==> src/rtl/gost89_pkg.sv <==
// -----------------------------------------------------------------------------
// gost89_pkg
// Shared definitions for the GOST 28147-89 OFB cores and their byte-stream
// adapter: block geometry, adapter FSM state encoding and the default
// busy-acknowledge timeout.
// -----------------------------------------------------------------------------
package gost89_pkg;

    localparam int BLK_W        = 64;   // cipher block width in bits
    localparam int BLK_BYTES    = 8;    // bytes per block
    localparam int BUSY_TMO_DEF = 4;    // cycles allowed for core_busy to rise

    typedef enum logic [2:0] {
        ST_IDLE  = 3'd0,
        ST_FILL  = 3'd1,
        ST_LOAD  = 3'd2,
        ST_ACK   = 3'd3,
        ST_WAIT  = 3'd4,
        ST_DRAIN = 3'd5
    } bs_state_t;

endpackage

==> src/rtl/gost89_byte_unpack.sv <==
// -----------------------------------------------------------------------------
// gost89_byte_unpack
// Holds one 64-bit core result and emits it MSB byte first on a valid/ready
// byte stream. Only the first i_nbytes bytes are emitted; o_last marks the
// final byte when the block closed its message.
//
// Ports
//   clk, reset_n   clock, asynchronous active-low reset
//   i_load         capture i_block / i_nbytes / i_last (one cycle)
//   i_block        64-bit core result
//   i_nbytes       number of valid bytes in the block (1..8)
//   i_last         block ends the message
//   i_ready        downstream ready
//   o_valid        byte valid (held until accepted)
//   o_data         current byte (obuf[63:56])
//   o_last         final byte of message
//   o_done         final byte handshake of this block
// -----------------------------------------------------------------------------
module gost89_byte_unpack
    import gost89_pkg::*;
(
    input  logic             clk,
    input  logic             reset_n,
    input  logic             i_load,
    input  logic [BLK_W-1:0] i_block,
    input  logic [3:0]       i_nbytes,
    input  logic             i_last,
    input  logic             i_ready,
    output logic             o_valid,
    output logic [7:0]       o_data,
    output logic             o_last,
    output logic             o_done
);

    logic [BLK_W-1:0] r_obuf;
    logic [3:0]       r_left;
    logic             r_last;
    logic             r_active;

    logic             w_fire;
    logic             w_final;

    assign w_fire  = r_active & i_ready;
    assign w_final = (r_left == 4'd1);

    always_ff @(posedge clk or negedge reset_n) begin
        if (!reset_n) begin
            r_obuf   <= '0;
            r_left   <= '0;
            r_last   <= 1'b0;
            r_active <= 1'b0;
        end else if (i_load) begin
            r_obuf   <= i_block;
            r_left   <= i_nbytes;
            r_last   <= i_last;
            r_active <= (i_nbytes != 4'd0);
        end else if (w_fire) begin
            // Bytes past nbytes are shifted out of view but never presented.
            r_obuf <= {r_obuf[BLK_W-9:0], 8'h00};
            r_left <= r_left - 4'd1;
            if (w_final) begin
                r_active <= 1'b0;
            end
        end
    end

    assign o_valid = r_active;
    assign o_data  = r_obuf[BLK_W-1 -: 8];
    assign o_last  = r_active & r_last & w_final;
    assign o_done  = w_fire & w_final;

endmodule

==> src/rtl/gost89_ofb_byte_stream.sv <==
// -----------------------------------------------------------------------------
// gost89_ofb_byte_stream
// Byte-stream adapter for a GOST 28147-89 OFB encrypt or decrypt core. Packs
// input bytes MSB-first into 64-bit blocks, loads them (optionally with a new
// IV) into the core, waits for the core to finish and streams the result back
// out, truncated to the number of input bytes in the block.
//
// Optional build macro: GOST89_BSTREAM_CNT_EN adds a 32-bit blk_cnt output
// counting block loads (wrapping, cleared only by reset_n).
//
// Ports
//   clk, reset_n                  clock, asynchronous active-low reset
//   iv_valid/iv/iv_ready          IV offer, accepted only in IDLE with no bytes
//   s_valid/s_data/s_last/s_ready input byte stream
//   m_valid/m_data/m_last/m_ready output byte stream
//   core_reset                    active-high core reset (reset + 1 cycle)
//   core_load_data/core_load_IV   one-cycle load pulses to the core
//   core_in/core_IV               block and IV to the core
//   core_out/core_busy            core result and busy flag
//   err                           sticky: core failed to go busy after a load
//   blk_cnt                       (GOST89_BSTREAM_CNT_EN only) load counter
// -----------------------------------------------------------------------------
module gost89_ofb_byte_stream
    import gost89_pkg::*;
#(
    parameter int BUSY_TMO = BUSY_TMO_DEF
)
(
    input  logic             clk,
    input  logic             reset_n,
    input  logic             iv_valid,
    input  logic [BLK_W-1:0] iv,
    output logic             iv_ready,
    input  logic             s_valid,
    input  logic [7:0]       s_data,
    input  logic             s_last,
    output logic             s_ready,
    output logic             m_valid,
    output logic [7:0]       m_data,
    output logic             m_last,
    input  logic             m_ready,
    output logic             core_reset,
    output logic             core_load_data,
    output logic             core_load_IV,
    output logic [BLK_W-1:0] core_in,
    output logic [BLK_W-1:0] core_IV,
    input  logic [BLK_W-1:0] core_out,
    input  logic             core_busy,
    output logic             err
`ifdef GOST89_BSTREAM_CNT_EN
    ,
    output logic [31:0]      blk_cnt
`endif
);

    bs_state_t        r_state;
    logic [BLK_W-1:0] r_buf;
    logic [2:0]       r_cnt;
    logic [3:0]       r_nbytes;
    logic             r_msg_last;
    logic             r_iv_pend;
    logic [BLK_W-1:0] r_core_iv;
    logic             r_load_data;
    logic             r_load_iv;
    logic [7:0]       r_tmo;
    logic             r_err;
    logic             r_rst_q;
    logic             r_core_rst;

    logic             w_s_fire;
    logic             w_iv_fire;
    logic             w_unpack_load;
    logic             w_done;
    logic [5:0]       w_byte_lsb;

    // Nothing is accepted while the core itself is still held in reset.
    assign s_ready   = ((r_state == ST_IDLE) || (r_state == ST_FILL)) & ~r_core_rst;
    assign iv_ready  = (r_state == ST_IDLE) & (r_cnt == 3'd0) & ~r_core_rst;
    assign w_s_fire  = s_valid & s_ready;
    assign w_iv_fire = iv_valid & iv_ready;

    // Bit position of the byte slot selected by r_cnt (slot 0 = bits 63:56).
    assign w_byte_lsb = {3'd7 - r_cnt, 3'b000};

    assign w_unpack_load = (r_state == ST_WAIT) & ~core_busy;

    always_ff @(posedge clk or negedge reset_n) begin
        if (!reset_n) begin
            r_state     <= ST_IDLE;
            r_buf       <= '0;
            r_cnt       <= '0;
            r_nbytes    <= '0;
            r_msg_last  <= 1'b0;
            r_iv_pend   <= 1'b0;
            r_core_iv   <= '0;
            r_load_data <= 1'b0;
            r_load_iv   <= 1'b0;
            r_tmo       <= '0;
            r_err       <= 1'b0;
            r_rst_q     <= 1'b1;
            r_core_rst  <= 1'b1;
        end else begin
            // Two-stage release keeps core_reset high one full cycle after reset_n.
            r_rst_q     <= 1'b0;
            r_core_rst  <= r_rst_q;
            r_load_data <= 1'b0;
            r_load_iv   <= 1'b0;

            if (w_iv_fire) begin
                r_core_iv <= iv;
                r_iv_pend <= 1'b1;
            end

            case (r_state)
                ST_IDLE, ST_FILL: begin
                    if (w_s_fire) begin
                        // First byte clears the block so a short block is zero padded.
                        if (r_cnt == 3'd0) begin
                            r_buf <= {s_data, 56'h0};
                        end else begin
                            r_buf[w_byte_lsb +: 8] <= s_data;
                        end
                        if ((r_cnt == 3'd7) || s_last) begin
                            r_state     <= ST_LOAD;
                            r_cnt       <= 3'd0;
                            r_nbytes    <= {1'b0, r_cnt} + 4'd1;
                            r_msg_last  <= s_last;
                            r_load_data <= 1'b1;
                            // An IV taken in this same cycle still rides with this block.
                            r_load_iv   <= r_iv_pend | w_iv_fire;
                        end else begin
                            r_cnt   <= r_cnt + 3'd1;
                            r_state <= ST_FILL;
                        end
                    end
                end
                ST_LOAD: begin
                    r_iv_pend <= 1'b0;
                    r_tmo     <= 8'd1;
                    r_state   <= ST_ACK;
                end
                ST_ACK: begin
                    if (core_busy) begin
                        r_state <= ST_WAIT;
                    end else if (r_tmo >= 8'(BUSY_TMO - 1)) begin
                        // Core never started: drop the block, flag it, go idle.
                        r_err   <= 1'b1;
                        r_state <= ST_IDLE;
                    end else begin
                        r_tmo <= r_tmo + 8'd1;
                    end
                end
                ST_WAIT: begin
                    if (!core_busy) begin
                        r_state <= ST_DRAIN;
                    end
                end
                ST_DRAIN: begin
                    if (w_done) begin
                        r_state <= ST_IDLE;
                    end
                end
                default: r_state <= ST_IDLE;
            endcase
        end
    end

    gost89_byte_unpack u_unpack (
        .clk      (clk),
        .reset_n  (reset_n),
        .i_load   (w_unpack_load),
        .i_block  (core_out),
        .i_nbytes (r_nbytes),
        .i_last   (r_msg_last),
        .i_ready  (m_ready),
        .o_valid  (m_valid),
        .o_data   (m_data),
        .o_last   (m_last),
        .o_done   (w_done)
    );

    assign core_reset     = r_core_rst;
    assign core_load_data = r_load_data;
    assign core_load_IV   = r_load_iv;
    assign core_in        = r_buf;
    assign core_IV        = r_core_iv;
    assign err            = r_err;

`ifdef GOST89_BSTREAM_CNT_EN
    logic [31:0] r_blk_cnt;

    always_ff @(posedge clk or negedge reset_n) begin
        if (!reset_n) begin
            r_blk_cnt <= '0;
        end else if (r_state == ST_LOAD) begin
            r_blk_cnt <= r_blk_cnt + 32'd1;
        end
    end

    assign blk_cnt = r_blk_cnt;
`endif

endmodule

==> config.mk <==
export PLATFORM = asap7
export DESIGN_NAME = gost89_ofb_byte_stream
export DESIGN_NICKNAME = d
export VERILOG_FILES = /design/src/rtl/gost89_pkg.sv /design/src/rtl/gost89_byte_unpack.sv /design/src/rtl/gost89_ofb_byte_stream.sv
export SDC_FILE = /design/constraint.sdc
export NUM_CORES = 1
export LEC_CHECK = 0
export BUFFER_PORTS_ARGS = -buffer_cell BUFx4_ASAP7_75t_R
export CORE_ASPECT_RATIO = 0.75
export CORE_UTILIZATION = 55
export CORNER = TC
export DETAILED_ROUTE_END_ITERATION = 7
export HOLD_SLACK_MARGIN = 12.0
export MAX_ROUTING_LAYER = M5
export PLACE_DENSITY = 0.92
export SLEW_MARGIN = 30
export SYNTH_ARGS = -nofsm -noshare
export SYNTH_HDL_FRONTEND = slang
export SYNTH_SLANG_ARGS = --single-unit
==> constraint.sdc <==
# times in ps, capacitances in fF
create_clock -name clk -period 290 [get_ports clk]
set_input_delay 58 -clock clk [delete_from_list [all_inputs] [get_ports clk]]
set_output_delay 58 -clock clk [all_outputs]
set_load 1 [all_outputs]
==> asap7_excerpts/config.mk <==
# Some lines of asap7/config.mk
# A value set with ?= is a default, which the design's own settings replace.
export DONT_USE_CELLS          = *x1p*_ASAP7* *xp*_ASAP7*
export DONT_USE_CELLS          += SDF* ICG*
export IO_PLACER_H             ?= M4
export IO_PLACER_V             ?= M5
export PLACE_DENSITY ?= 0.60
export MIN_ROUTING_LAYER       ?= M2
export MIN_CLK_ROUTING_LAYER   ?= M4
export MAX_ROUTING_LAYER       ?= M7
==> asap7_excerpts/tech.lef <==
# Some lines of asap7/lef/asap7_tech_1x_201209.lef
LAYER M2
  TYPE ROUTING ;
  DIRECTION HORIZONTAL ;
  WIDTH 0.018 ;
  PITCH 0.045 0.036 ;
END M2
LAYER M3
  TYPE ROUTING ;
  DIRECTION VERTICAL ;
  PITCH 0.036 ;
  WIDTH 0.018 ;
END M3
LAYER M4
  TYPE ROUTING ;
  DIRECTION HORIZONTAL ;
  PITCH 0.048 ;
  WIDTH 0.024 ;
END M4
LAYER M5
  TYPE ROUTING ;
  DIRECTION VERTICAL ;
  PITCH 0.048 ;
  WIDTH 0.024 ;
END M5
LAYER M6
  TYPE ROUTING ;
  DIRECTION HORIZONTAL ;
  PITCH 0.064 ;
  WIDTH 0.032 ;
END M6
LAYER M7
  TYPE ROUTING ;
  DIRECTION VERTICAL ;
  PITCH 0.064 ;
  WIDTH 0.032 ;
  TYPE ROUTING ;
  DIRECTION VERTICAL ;
END M7
# Some lines of asap7/lef/asap7sc7p5t_28_R_1x_220121a.lef
SITE asap7sc7p5t
  CLASS CORE ;
  SIZE 0.054 BY 0.270 ;
END asap7sc7p5t
==> asap7_excerpts/setRC.tcl <==
# Some lines of asap7/setRC.tcl
# kohm/um and fF/um, for estimates until the routed wires are extracted.
set_layer_rc -layer M2 -resistance 4.62311E-02 -capacitance 1.84542E-01
set_layer_rc -layer M3 -resistance 3.63251E-02 -capacitance 1.53955E-01
set_layer_rc -layer M4 -resistance 2.03083E-02 -capacitance 1.89434E-01
set_layer_rc -layer M5 -resistance 1.93005E-02 -capacitance 1.71593E-01
set_layer_rc -layer M6 -resistance 1.18619E-02 -capacitance 1.76146E-01
set_layer_rc -layer M7 -resistance 1.25311E-02 -capacitance 1.47030E-01
set_wire_rc -signal -resistance 3.23151E-02 -capacitance 1.73323E-01
set_wire_rc -clock -resistance 5.13971E-02 -capacitance 1.44549E-01
==> asap7_excerpts/cells.lib <==
/* Parts of the Liberty data used for synthesis and timing (excerpt, values as in the source).
   Cells: for some kinds of gate, the type with the most total area after synthesis of the first
   run. Some cells of the worst setup path after synthesis of the first run are included. Delay
   tables are given for some arcs of that path. All files have the units and conditions of the
   first. Everything else is left out. */
/* asap7/lib/NLDM/asap7sc7p5t_AO_RVT_TT_nldm_211120.lib.gz */
library (asap7sc7p5t_AO_RVT_TT_nldm_211120) {
  delay_model : table_lookup;
  capacitive_load_unit (1,ff);
  leakage_power_unit : "1pW";
  time_unit : "1ps";
  voltage_unit : "1V";
  nom_temperature : 25;
  nom_voltage : 0.7;
  operating_conditions (PVT_0P7V_25C) {
    process : 1;
    temperature : 25;
    voltage : 0.7;
  }
  lu_table_template (delay_template_7x7_x1) {
    variable_1 : input_net_transition;
    variable_2 : total_output_net_capacitance;
  }
  cell (AO21x1_ASAP7_75t_R) {
    area : 0.08748;
    leakage_power () {
      value : 121.333;
    }
    pin (Y) {
      direction : output;
      function : "(A1 * A2) + (B)";
      max_capacitance : 46.08;
      timing () {
        related_pin : "A2";
        timing_sense : positive_unate;
        timing_type : combinational;
        cell_rise (delay_template_7x7_x1) {
          index_1 ("5, 10, 20, 40, 80, 160, 320");
          index_2 ("0.72, 1.44, 2.88, 5.76, 11.52, 23.04, 46.08");
          values ( \
            "16.8038, 20.1051, 26.1078, 37.6107, 60.3662, 105.754, 196.461", \
            "18.3292, 21.6238, 27.6304, 39.1432, 61.905, 107.305, 198.041", \
            "21.2231, 24.5057, 30.5382, 42.0399, 64.8235, 110.225, 200.943", \
            "25.2341, 28.6033, 34.7902, 46.37, 69.168, 114.581, 205.303", \
            "30.7877, 34.2057, 40.339, 51.9906, 75.0325, 120.461, 211.18", \
            "38.0617, 41.5957, 47.7751, 59.34, 82.2048, 127.989, 218.891", \
            "47.2921, 51.3045, 57.6855, 69.2553, 92.0466, 137.555, 229.176" \
          );
        }
      }
    }
    pin (A1) {
      direction : input;
      capacitance : 0.556025;
    }
    pin (A2) {
      direction : input;
      capacitance : 0.57002;
    }
    pin (B) {
      direction : input;
      capacitance : 0.570737;
    }
  }
}
/* asap7/lib/NLDM/asap7sc7p5t_INVBUF_RVT_TT_nldm_220122.lib.gz */
library (asap7sc7p5t_INVBUF_RVT_TT_nldm_211120) {
  lu_table_template (delay_template_7x7_x1) {
    variable_1 : input_net_transition;
    variable_2 : total_output_net_capacitance;
  }
  cell (BUFx2_ASAP7_75t_R) {
    area : 0.0729;
    pin (Y) {
      direction : output;
      function : "A";
      max_capacitance : 92.16;
      timing () {
        related_pin : "A";
        timing_sense : positive_unate;
        timing_type : combinational;
        cell_rise (delay_template_7x7_x1) {
          index_1 ("5, 10, 20, 40, 80, 160, 320");
          index_2 ("1.44, 2.88, 5.76, 11.52, 23.04, 46.08, 92.16");
          values ( \
            "17.1391, 20.4947, 26.5415, 38.1179, 60.9729, 106.576, 197.685", \
            "18.9382, 22.2233, 28.3809, 39.8884, 62.7182, 108.327, 199.436", \
            "22.2077, 25.515, 31.5351, 43.0399, 65.9169, 111.526, 202.637", \
            "27.6291, 31.04, 37.1229, 48.6769, 71.4952, 117.088, 208.215", \
            "34.9755, 38.488, 44.615, 56.2311, 79.1033, 124.755, 215.846", \
            "44.65, 48.4698, 54.6971, 66.3408, 89.2373, 135.164, 226.117", \
            "56.8816, 61.3067, 67.9985, 79.7046, 102.412, 148.057, 239.265" \
          );
        }
      }
    }
    pin (A) {
      direction : input;
      capacitance : 0.534279;
    }
  }
  cell (INVx1_ASAP7_75t_R) {
    area : 0.04374;
    leakage_power () {
      value : 51.1588;
    }
    pin (Y) {
      direction : output;
      function : "!A";
      max_capacitance : 46.08;
    }
    pin (A) {
      direction : input;
      capacitance : 0.619928;
    }
  }
}
/* asap7/lib/NLDM/asap7sc7p5t_OA_RVT_TT_nldm_211120.lib.gz */
library (asap7sc7p5t_OA_RVT_TT_nldm_211120) {
  cell (OA211x2_ASAP7_75t_R) {
    area : 0.11664;
    leakage_power () {
      value : 158.446;
    }
    pin (Y) {
      direction : output;
      function : "(A1 * B * C) + (A2 * B * C)";
      max_capacitance : 92.16;
    }
    pin (A1) {
      direction : input;
      capacitance : 0.488092;
    }
    pin (A2) {
      direction : input;
      capacitance : 0.516908;
    }
    pin (B) {
      direction : input;
      capacitance : 0.393812;
    }
    pin (C) {
      direction : input;
      capacitance : 0.404454;
    }
  }
}
/* asap7/lib/NLDM/asap7sc7p5t_SEQ_RVT_TT_nldm_220123.lib */
library (asap7sc7p5t_SEQ_RVT_TT_nldm_220123) {
  lu_table_template (delay_template_7x7) {
    variable_1 : input_net_transition;
    variable_2 : total_output_net_capacitance;
  }
  cell (DFFASRHQNx1_ASAP7_75t_R) {
    area : 0.37908;
    leakage_power () {
      value : 288.555;
    }
    pin (QN) {
      direction : output;
      function : "IQN";
      max_capacitance : 46.08;
      timing () {
        related_pin : "CLK";
        timing_sense : non_unate;
        timing_type : rising_edge;
        cell_fall (delay_template_7x7) {
          index_1 ("5, 10, 20, 40, 80, 160, 320");
          index_2 ("0.72, 1.44, 2.88, 5.76, 11.52, 23.04, 46.08");
          values ( \
            "52.3163, 58.133, 67.2161, 80.6453, 102.26, 141.037, 216.121", \
            "54.0278, 59.8579, 68.9454, 82.3745, 103.994, 142.767, 217.848", \
            "57.3852, 63.2169, 72.3062, 85.7377, 107.359, 146.133, 221.215", \
            "63.0432, 68.8819, 77.9739, 91.4094, 113.046, 151.79, 226.828", \
            "71.2421, 77.1001, 86.1947, 99.6339, 121.274, 160.028, 235.072", \
            "82.509, 88.3227, 97.4044, 110.844, 132.466, 171.227, 246.26", \
            "97.6352, 103.419, 112.47, 125.896, 147.549, 186.348, 261.403" \
          );
        }
      }
    }
    pin (CLK) {
      direction : input;
      capacitance : 0.462899;
    }
    pin (D) {
      direction : input;
      capacitance : 0.561679;
    }
    pin (RESETN) {
      direction : input;
      capacitance : 0.73979;
    }
    pin (SETN) {
      direction : input;
      capacitance : 1.07945;
    }
    ff (IQN,IQNN) {
      clear : "!SETN";
      clocked_on : "CLK";
      next_state : "!D";
      preset : "!RESETN";
    }
  }
}
/* asap7/lib/NLDM/asap7sc7p5t_SIMPLE_RVT_TT_nldm_211120.lib.gz */
library (asap7sc7p5t_SIMPLE_RVT_TT_nldm_211120) {
  cell (AND3x1_ASAP7_75t_R) {
    area : 0.08748;
    leakage_power () {
      value : 100.76;
    }
    pin (Y) {
      direction : output;
      function : "(A * B * C)";
      max_capacitance : 46.08;
    }
    pin (A) {
      direction : input;
      capacitance : 0.589755;
    }
    pin (B) {
      direction : input;
      capacitance : 0.553015;
    }
    pin (C) {
      direction : input;
      capacitance : 0.55229;
    }
  }
}
# == Use of the excerpt's cells after synthesis of the first run ==
# synth_cells_by_type
lib_cell,n,total_area_um2
DFFASRHQNx1,223,84.535
AO21x1,228,19.945
INVx1,218,9.535
AND3x1,93,8.136
OA211x2,58,6.765
BUFx2,66,4.811
other types (23),173,18.021
all cells,1059,151.749

# == Slew, load and delay along the worst setup path after synthesis of the first run ==
# OpenSTA, ideal clock, no wires.
# synth_launch
kind,register to register
launch_clock_arrival_ps,0.0
# synth_arcs
lib_cell,arc,edges,input_slew_ps,fanout,load_cap_fF,cell_delay_ps,out_arrival_ps
DFFASRHQNx1,CLK->QN,rise->fall,0.0,3,2.12,60.7,60.7
BUFx2,A->Y,fall->fall,32.7,10,5.96,36.6,97.3
INVx1,A->Y,fall->rise,24.7,5,2.62,21.7,119.0
AND4x1,A->Y,rise->rise,28.2,4,2.14,39.8,158.8
BUFx2,A->Y,rise->rise,26.9,10,5.49,32.9,191.7
BUFx2,A->Y,rise->rise,28.0,10,5.70,33.6,225.4
AO21x1,A2->Y,rise->rise,28.9,1,0.56,22.3,247.7
# synth_capture
t_arrival_ps,247.7
t_required_ps,270.8
path_slack_ps,23.2

==> results of run 1 <==
routing by layer:
metal | global-route usage | vias to the layer above | wire length, um
M2 | 0.324 | 7026 | 1240
M1 | - | 4723 | -
M6 | - | 0 | 0
M5 | 0.0417 | 0 | 221
M3 | 0.315 | 1515 | 2190
M4 | 0.0366 | 238 | 680
M7 | - | - | 0
placed cells by master, fill, tap and decap left out, drive strengths merged, types with 4 or more instances in the layout:
master and instances:
BUF 613, AO21 236, DFFASRHQN 223, TIEHI 223, INV 221, AND3 94
OA211 58, NOR2 30, OA21 22, AO22 17, AND4 13, OAI21 12
NAND2 12, AND2 9, OR3 8, AOI21 7, AO32 4, XNOR2 4
cell families (layout without fill, tap and decap cells):
| logic type | Yosys count | after routing | share of synthesized area |
|---|---|---|---|
| flops | 223 | 223 | 0.557 |
| xor+xnor | 4 | 4 | 0.00423 |
| other cells | 2 | 224 | 0.000576 |
| compound gates | 357 | 357 | 0.230 |
| simple gates | 172 | 172 | 0.103 |
| buf+inv | 301 | 834 | 0.106 |
critical path: stages (launching register included):
cell and delay, ps:
DFFASRHQNx1 70, NOR2x1 21, AND5x1 43, BUFx4f 21
report_power, final:
group	total [mW]	internal [mW]	leakage, nW	switching [mW]
Clock	0.726	0.409	8.53	0.317
Sequential	1.49	1.35	37.1	0.148
Combinational	2.03	1.13	124	0.900
Total	4.25	2.89	170	1.37
registers in the layout (all words and copies together) (netlist names), 3 cells and up:
name,flops
r_tmo,8
r_cnt,3
r_nbytes,4
r_state,3
core_in,64
u_unpack.r_obuf,64
u_unpack.r_left,4
core_IV,64
through the flow:
stage | hold slack (ps) | util | instances | setup TNS, ps
3_5_place_dp | 48.9 | 0.712 | 1624 | 0
6_report | 17.4 | 0.812 | 1918 | -49.1
5_1_grt | 12.6 | 0.812 | 1918 | -85.3
4_1_cts | 12.1 | 0.804 | 1904 | -116
2_1_floorplan | 31.3 | - | 1281 | 0
3_3_place_gp | 47.5 | 0.712 | 1624 | 0
worst paths after layout:
path,end
worst max-delay path,m_last
worst min-delay path,core_in[22]
worst max register to register,u_unpack.r_obuf[48]
worst min register to register,core_reset
max in group asynchronous,r_rst_q
min in group asynchronous,r_tmo[0]
final cells by class:
| class | count | area [um^2] | share of cell area |
|---|---|---|---|
| flip-flops and latches | 223 | 84.5 | 0.388 |
| repair buffers | 571 | 53.1 | 0.244 |
| well taps | 104 | 3.03 | 0.0139 |
| inverters | 219 | 9.65 | 0.0443 |
| multi-input cells | 533 | 51.2 | 0.235 |
| clock inverters | 2 | 0.146 | 0.000669 |
| clock buffers | 42 | 6.34 | 0.0291 |
| tie cells | 224 | 9.80 | 0.0450 |
what timing repair did:
action	4_1_cts	5_1_grt
setup endpoints to repair	4	99
endpoints found under the hold margin	244	5
hold buffers	219	4
gates resized for setup	17	21
setup buffers	14	8
pin swaps	7	5
cloned	3	3
==> results.json, run 1 <==
{
  "status": "finished with violations",
  "violations": "negative setup slack",
  "power.leakage_nw": 170,
  "r2r-start": "r_state[2]",
  "reg2reg_depth": 6,
  "p_per_area_nw_per_um2": 19500,
  "synthCells": 1059,
  "dp_hpwl_um": 2640,
  "die_w_um": 21.2,
  "placed_cell_area_um2": 191,
  "detail-route-antenna-nets": 0,
  "fin_crit_sh": 1.08,
  "setup_ws_ps": -21.9,
  "clk_latency_ps": 100,
  "clockBufferDepth": 3,
  "power_mw": 4.25,
  "cp-end-kind": "output port",
  "fin_area_um2": 218,
  "start_util": 0.565,
  "vias_per_cell": 7.04,
  "htree_levels": 1,
  "slew_headroom": 0.707,
  "area_delta_synth_final_pct": 43.6,
  "cts_sinks": 223,
  "num_io_pins": 287,
  "fmax_mhz": 3210,
  "syn_area_per_cell_um2": 0.143,
  "netlist_area_um2": 152,
  "ys_top_cells_by_area": "DFFASRHQNx1 (56%), AO21x1 (13%), INVx1 (6.3%), AND3x1 (5.4%), OA211x2 (4.5%)",
  "synth_area_leader_cell": "DFFASRHQNx1",
  "gr-total-overflow": 0,
  "drive_above_1_share": 0.400,
  "cts_buffers": 25,
  "ys_seq_elements": 223,
  "arrival_ps": 254,
  "timing.hold.worst_path_depth": 3,
  "tightest_slew_ps": 93.7,
  "synth_commonest_cells": "AO21x1 (228), DFFASRHQNx1 (223), INVx1 (218), AND3x1 (93), BUFx2 (66)",
  "post-place-ws_ps": 12.5,
  "synth-async-reset-ratio": 1.00,
  "portBuffers": 286,
  "vias": 13500,
  "drtPass1Iterations": 4,
  "yosysSeqAreaShare": 0.557,
  "grt_setup_unrepaired": "true",
  "yosys_warnings": 1,
  "synth.distinct_cells": 29,
  "core_um2": 268,
  "hp-class": "primary input to flop",
  "drt_iter0_drc": 348,
  "finalWirelength_um": 4340,
  "critical_path.startpoint": "u_unpack.o_valid",
  "crit_type": "flop to output port",
  "cts.clk_slew.worst_paths_ps": 17,
  "yosysMostFrequentCell": "AO21x1",
  "fill_cells": 1046,
  "num_antenna_cells": 0,
  "worstHoldStart": "s_data[6]",
  "yosysTopAreaCellShare": 0.557,
  "peakVddDrop_uv": 5740,
  "fin_skew_ps": 10.6,
  "wl_per_cell_um": 2.26,
  "hold_violations": 0,
  "nets": 1940,
  "grt_max_degree": 65,
  "grt_pass1_vias": 12500,
  "setup_viol": 3,
  "place_congestion": 0.638,
  "num_rows": 52,
  "grt_pass1_wl_um": 6610,
  "dieArea_um2": 347,
  "regToRegSetupSlack_ps": 0.7,
  "cp-start-kind": "flop",
  "ys.flop_type": "DFFASRHQNx1",
  "cp_max_fo": 3,
  "drc_errors": 0,
  "maxCapViolations": 0,
  "slew_violations": 0,
  "cp_data_required_time_ps": 232,
  "cts_tree": "done",
  "finalCriticalPeriod_ps": 312,
  "die_h_um": 16.4,
  "grt_usage": 0.191,
  "cts_root_buffer": "BUFx4"
}
No activity file was read; power rests on OpenSTA's default activity.
==> run 2, diff against run 1 <==
- CELL_PAD_IN_SITES_DETAIL_PLACEMENT: default -> 1
- CELL_PAD_IN_SITES_GLOBAL_PLACEMENT: default -> 1
- CORE_UTILIZATION: 55 -> 43
- GPL_TIMING_DRIVEN: default -> 0
==> run 2 against run 1 <==
- the flow still finishes with violations (negative setup slack)
- non-clock buffer count shrank 101
- die area grew 25%
- final cell count down 5.6%
- via count shrank 7.4%
- hold slack lost 0.92 ps
- final area fell by 3.8%
- sequential cell count is the same
- power decreased by 1.2%
- core utilization decreased by 20 points
- register-to-register slack better by 5 ps
- clock-buffer cell count fell by 25
==> results.json, run 2 (same netlist as run 1, synthesis figures left out) <==
{
  "status": "finished with violations",
  "violations": "negative setup slack",
  "cp-end-kind": "output port",
  "core_um2": 345,
  "post-place-ws_ps": -9.77,
  "arrival_ps": 248,
  "die_w_um": 23.7,
  "crit_type": "flop to output port",
  "layout_common_cells": "BUFx4 (282), AO21x1 (228), DFFASRHQNx1 (223), TIEHIx1 (223), INVx1 (217)",
  "vias": 12500,
  "drt_iter0_drc": 408,
  "final.setup.tns_ps": -15.7,
  "area_delta_synth_final_pct": 38.1,
  "peakVddDrop_uv": 11600,
  "fmax_mhz": 3270,
  "finalWirelength_um": 4430,
  "setup_ws_ps": -15.7,
  "wl_m2_um": 1510,
  "finalCriticalPeriod_ps": 306,
  "num_antenna_cells": 0,
  "vias_per_cell": 6.90,
  "slew_violations": 0,
  "cp_max_fo": 3,
  "die_h_um": 18.3,
  "placed_cell_area_um2": 195,
  "num_io_pins": 287,
  "cts_buffers": 14,
  "routed.top_layer": "M5",
  "fin_crit_sh": 1.05,
  "setup_viol": 1,
  "tightest_slew_ps": 168,
  "grt_pass1_wl_um": 6650,
  "grt_usage": 0.156,
  "grt_pass1_vias": 12000,
  "start_util": 0.440,
  "clk_latency_ps": 83,
  "dr_wl_m3_um": 2160,
  "grt_max_degree": 84,
  "cts.clk_slew.worst_paths_ps": 18,
  "dp_hpwl_um": 3160,
  "cp-start-kind": "flop",
  "fin_skew_ps": 8.92,
  "nets": 1828,
  "wl_m4_um": 524,
  "drtPass1Iterations": 4,
  "power.leakage_nw": 162,
  "dieArea_um2": 433,
  "slew_headroom": 0.477,
  "cp_data_required_time_ps": 232,
  "htree_levels": 1,
  "clockBufferDepth": 3,
  "cts_root_buffer": "BUFx8",
  "portBuffers": 285,
  "detail-route-antenna-nets": 0,
  "hold_ws_ps": 16.4,
  "maxCapViolations": 0,
  "place_congestion": 0.640,
  "cts_sinks": 223,
  "cts_tree": "done",
  "wl_per_cell_um": 2.45,
  "p_per_area_nw_per_um2": 20000,
  "hold_violations": 0,
  "final_common_cell": "BUFx4",
  "num_rows": 59,
  "drc_errors": 0,
  "grt_setup_unrepaired": "true",
  "drive_above_1_share": 0.357,
  "fin_area_um2": 210,
  "hp-class": "primary input to flop",
  "gr-total-overflow": 0
}
## run 2: cell types whose count changed in the layout (fill, tap and decap cells not counted), moves of 4 or more
| cell | before | now |
|---|---|---|
| BUFx12f | 5 | 0 |
| BUFx16f | 1 | 12 |
| BUFx6f | 17 | 11 |
| BUFx2 | 231 | 139 |
| BUFx8 | 30 | 4 |
| BUFx4 | 290 | 282 |
| BUFx3 | 34 | 30 |
## run 2: where the power goes
| part | switching [mW] | leakage, nW | internal, mW |
|---|---|---|---|
| combinational | 0.902 | 117 | 1.11 |
| clock | 0.340 | 8.23 | 0.359 |
| sequential | 0.141 | 37.1 | 1.34 |
| total | 1.38 | 162 | 2.82 |
## run 2: worst max-delay path: stages, from the launching register on
cell         delay (ps)
DFFASRHQNx1          69
AND3x4               33
AND3x4               28
BUFx6f               18
BUFx6f               16
## run 2: repair_timing
action / CTS / global route
gates resized for setup: 35 / 12
gates cloned: 0 / 0
setup endpoints to repair: 107 / 169
endpoints found under the hold margin: 162 / 13
pin swaps: 3 / 3
setup buffers: 13 / 2
hold buffers: 76 / 13
## run 2: final timing paths
| path | start | endpoint | slack, ps | depth (start not counted) |
|---|---|---|---|---|
| setup / recovery | r_state[2] | iv_ready | -16 | 4 |
| hold reg to reg | r_rst_q | core_reset | 43 | 1 |
| max in group asynchronous | reset_n | r_cnt[2] | 115 | 5 |
| min in group asynchronous | reset_n | u_unpack.r_obuf[59] | 28 | 4 |
| setup reg to reg | r_state[2] | u_unpack.r_obuf[17] | 6 | 6 |
| hold / removal | iv[55] | core_IV[55] | 16 | 3 |
## run 2: metrics by stage
stage / total power [mW] / utilization / instances
detailed placement: 3.42 / 0.566 / 1687
global route: 4.32 / 0.608 / 1811
finish: 4.20 / 0.608 / 1811
global placement: 3.38 / 0.562 / 1684
floorplan: 2.76 / - / 1281
CTS: 4.18 / 0.605 / 1799
## run 2: per-layer routing
| layer | global-route usage | vias up |
|---|---|---|
| M1 | - | 4490 |
| M2 | 0.273 | 6892 |
| M3 | 0.240 | 896 |
| M4 | 0.0349 | 221 |
| M5 | 0.0401 | 0 |
| M6 | - | 0 |
| M7 | - | - |
## run 2: layout make-up
type	count	area, um^2
tie	224	9.80
clock inverter	7	0.846
inverter	219	9.65
buffer	78	6.71
tap	118	3.44
multi-input combinational	533	51.4
sequential	223	84.5
fill	2531	135
clock buffer	17	4.75
timing repair buffer	392	38.4
==> run 3, diff against run 2 <==
- ABC_AREA: default -> 1
- CORE_UTILIZATION: 43 -> 44
==> run 3 against run 2 <==
- the flow still finishes with violations (negative setup slack)
- clock-buffer cell count rose by 4
- largest cell class unchanged
- global-route usage grew 1.4 points
- final cell count grew 8.3%
- final area grew 10%
==> results.json, run 3 <==
{
  "status": "finished with violations",
  "violations": "negative setup slack",
  "critical_path.max_stage_delay_ps": 59,
  "area_delta_synth_final_pct": 41.0,
  "place_congestion": 0.622,
  "num_rows": 61,
  "synth-async-reset-ratio": 1.00,
  "arrival_ps": 275,
  "portBuffers": 286,
  "layout_common_cells": "INVx1 (296), BUFx4 (282), OAI21x1 (246), DFFASRHQNx1 (223), TIEHIx1 (223)",
  "yosysTopAreaCellShare": 0.517,
  "path_cells": "BUFx6f, INVx4, OR3x2, OR3x1, INVx2, BUFx6f",
  "clk_latency_ps": 84,
  "ys_top_cells_by_area": "DFFASRHQNx1 (52%), OAI21x1 (18%), INVx1 (8.0%), AOI22x1 (5.2%), NAND2x1 (3.2%)",
  "cts_sinks": 223,
  "vias": 13300,
  "cp-end-kind": "output port",
  "setup_viol": 40,
  "grt_max_degree": 83,
  "finalWirelength_um": 4980,
  "slew_headroom": 0.347,
  "synth_commonest_cells": "INVx1 (298), OAI21x1 (246), DFFASRHQNx1 (223), NAND2x1 (59), AOI22x1 (58)",
  "gr-total-overflow": 0,
  "path_common_cell": "BUFx6f",
  "synth.distinct_cells": 33,
  "ys_seq_elements": 223,
  "drc_errors": 0,
  "cp_max_fo": 2,
  "hp-class": "primary input to flop",
  "crit_slowest_cell": "DFFASRHQNx1",
  "die_w_um": 24.3,
  "synth_area_leader_cell": "DFFASRHQNx1",
  "detail-route-antenna-nets": 0,
  "post-place-ws_ps": -35.1,
  "cp-start-kind": "flop",
  "cts_tree": "done",
  "peakVddDrop_uv": 7620,
  "fmax_mhz": 3000,
  "syn_area_per_cell_um2": 0.146,
  "dp.cells": 1752,
  "power_mw": 4.19,
  "setup_ws_ps": -42.8,
  "start_util": 0.448,
  "fin_cells": 1962,
  "power.leakage_nw": 193,
  "timing.hold.worst_path_depth": 4,
  "vias_per_cell": 6.77,
  "num_io_pins": 287,
  "core_um2": 366,
  "placed_cell_area_um2": 207,
  "drt_iter0_drc": 255,
  "drive_above_1_share": 0.333,
  "dp_hpwl_um": 3250,
  "tightest_slew_ps": 209,
  "hold_violations": 0,
  "yosysSeqAreaShare": 0.517,
  "grt_usage": 0.170,
  "p_per_area_nw_per_um2": 18200,
  "cts_buffers": 14,
  "reg2reg_depth": 10,
  "grt_pass1_vias": 12900,
  "synthCells": 1120,
  "final_common_cell": "INVx1",
  "yosysMostFrequentCell": "INVx1",
  "drtPass1Iterations": 3,
  "grt_pass1_wl_um": 7410,
  "fin_skew_ps": 8.45,
  "ys.flop_type": "DFFASRHQNx1",
  "dieArea_um2": 454,
  "grt_setup_unrepaired": "true",
  "crit_type": "flop to output port",
  "cts_root_buffer": "BUFx8",
  "maxCapViolations": 0,
  "netlist_area_um2": 164,
  "die_h_um": 18.7,
  "htree_levels": 1,
  "fin_crit_sh": 1.15,
  "fin_area_um2": 231,
  "clockBufferDepth": 3,
  "hold_ws_ps": 17.0,
  "finalCriticalPeriod_ps": 333,
  "yosys_warnings": 1,
  "num_antenna_cells": 0,
  "cts.clk_slew.worst_paths_ps": 18,
  "wl_per_cell_um": 2.54,
  "cp_data_required_time_ps": 232,
  "nets": 1975,
  "slew_violations": 0
}
==> run 3: cell count changes after synthesis, sizes merged, moves of 49 or more <==
cell / delta
OAI21: +234
AO21: -216
INV: +85
AND3: -60
AOI22: +57
OA211: -57
NAND2: +49
==> run 3: layout make-up <==
type,instances,area (um^2)
plain buffers,69,8.54
tie cells,224,9.80
clock buffers,21,5.31
repair buffers,476,46.2
inverters,304,13.5
flip-flops and latches,223,84.5
fillers,2668,135
multi-input cells,520,59.1
clock inverters,3,0.277
well taps,122,3.56
==> run 3: repair_timing <==
action,in CTS,in global routing
pin swaps,8,8
setup buffers,35,14
endpoints found under the setup margin,160,126
hold endpoints to repair,194,2
gates cloned,7,0
hold buffers,134,2
==> run 3: per-layer routing <==
layer  wire [um]  up-vias  part of all wire  global-route usage
M3          2490      944              0.50               0.275
M1             -     4694                 -                   -
M6             0        0                 0                   -
M2          1640     7393              0.33               0.282
M7             0        -                 0                   -
M4           513      254              0.10              0.0358
M5           327        0             0.066              0.0460
==> run 3: kinds of logic after synthesis <==
group | count (synthesis) | share of synthesized area
buffers and inverters | 375 | 0.125
AO/OA/AOI/OAI | 362 | 0.268
flip-flops | 223 | 0.517
AND/OR/NAND/NOR | 154 | 0.0855
XOR/XNOR | 4 | 0.00392
other | 2 | 0.000535
==> run 3: critical path, delay by kind of cell (launching register included) <==
kind	cells	cell delay (ps)
DFF	1	59
buffers and inverters	4	59
and+or+nand+nor	2	74
==> run 3: worst paths after layout <==
path                               start                  end  slack, ps
worst max-delay path            r_cnt[2]             iv_ready        -43
worst min-delay path              iv[51]          core_IV[51]         17
worst max register to register  r_cnt[2]          core_IV[20]         -8
worst min register to register   r_rst_q           core_reset         47
max in group asynchronous        reset_n           core_reset        140
min in group asynchronous        reset_n  u_unpack.r_obuf[28]         24
==> run 3: report_power, final <==
part | leakage (nW) | switching, mW | total, mW | internal, mW
sequential | 34.5 | 0.203 | 1.42 | 1.22
combinational | 150 | 1.09 | 2.04 | 0.948
clock | 8.48 | 0.339 | 0.725 | 0.387
total | 193 | 1.64 | 4.19 | 2.55
==> run 3: stage by stage <==
step | util | TNS, ps
finish | 0.631 | -179
global route | 0.631 | -678
CTS | 0.625 | -236
detailed placement | 0.567 | -2715
global placement | 0.564 | -2345
floorplan | - | -66.3
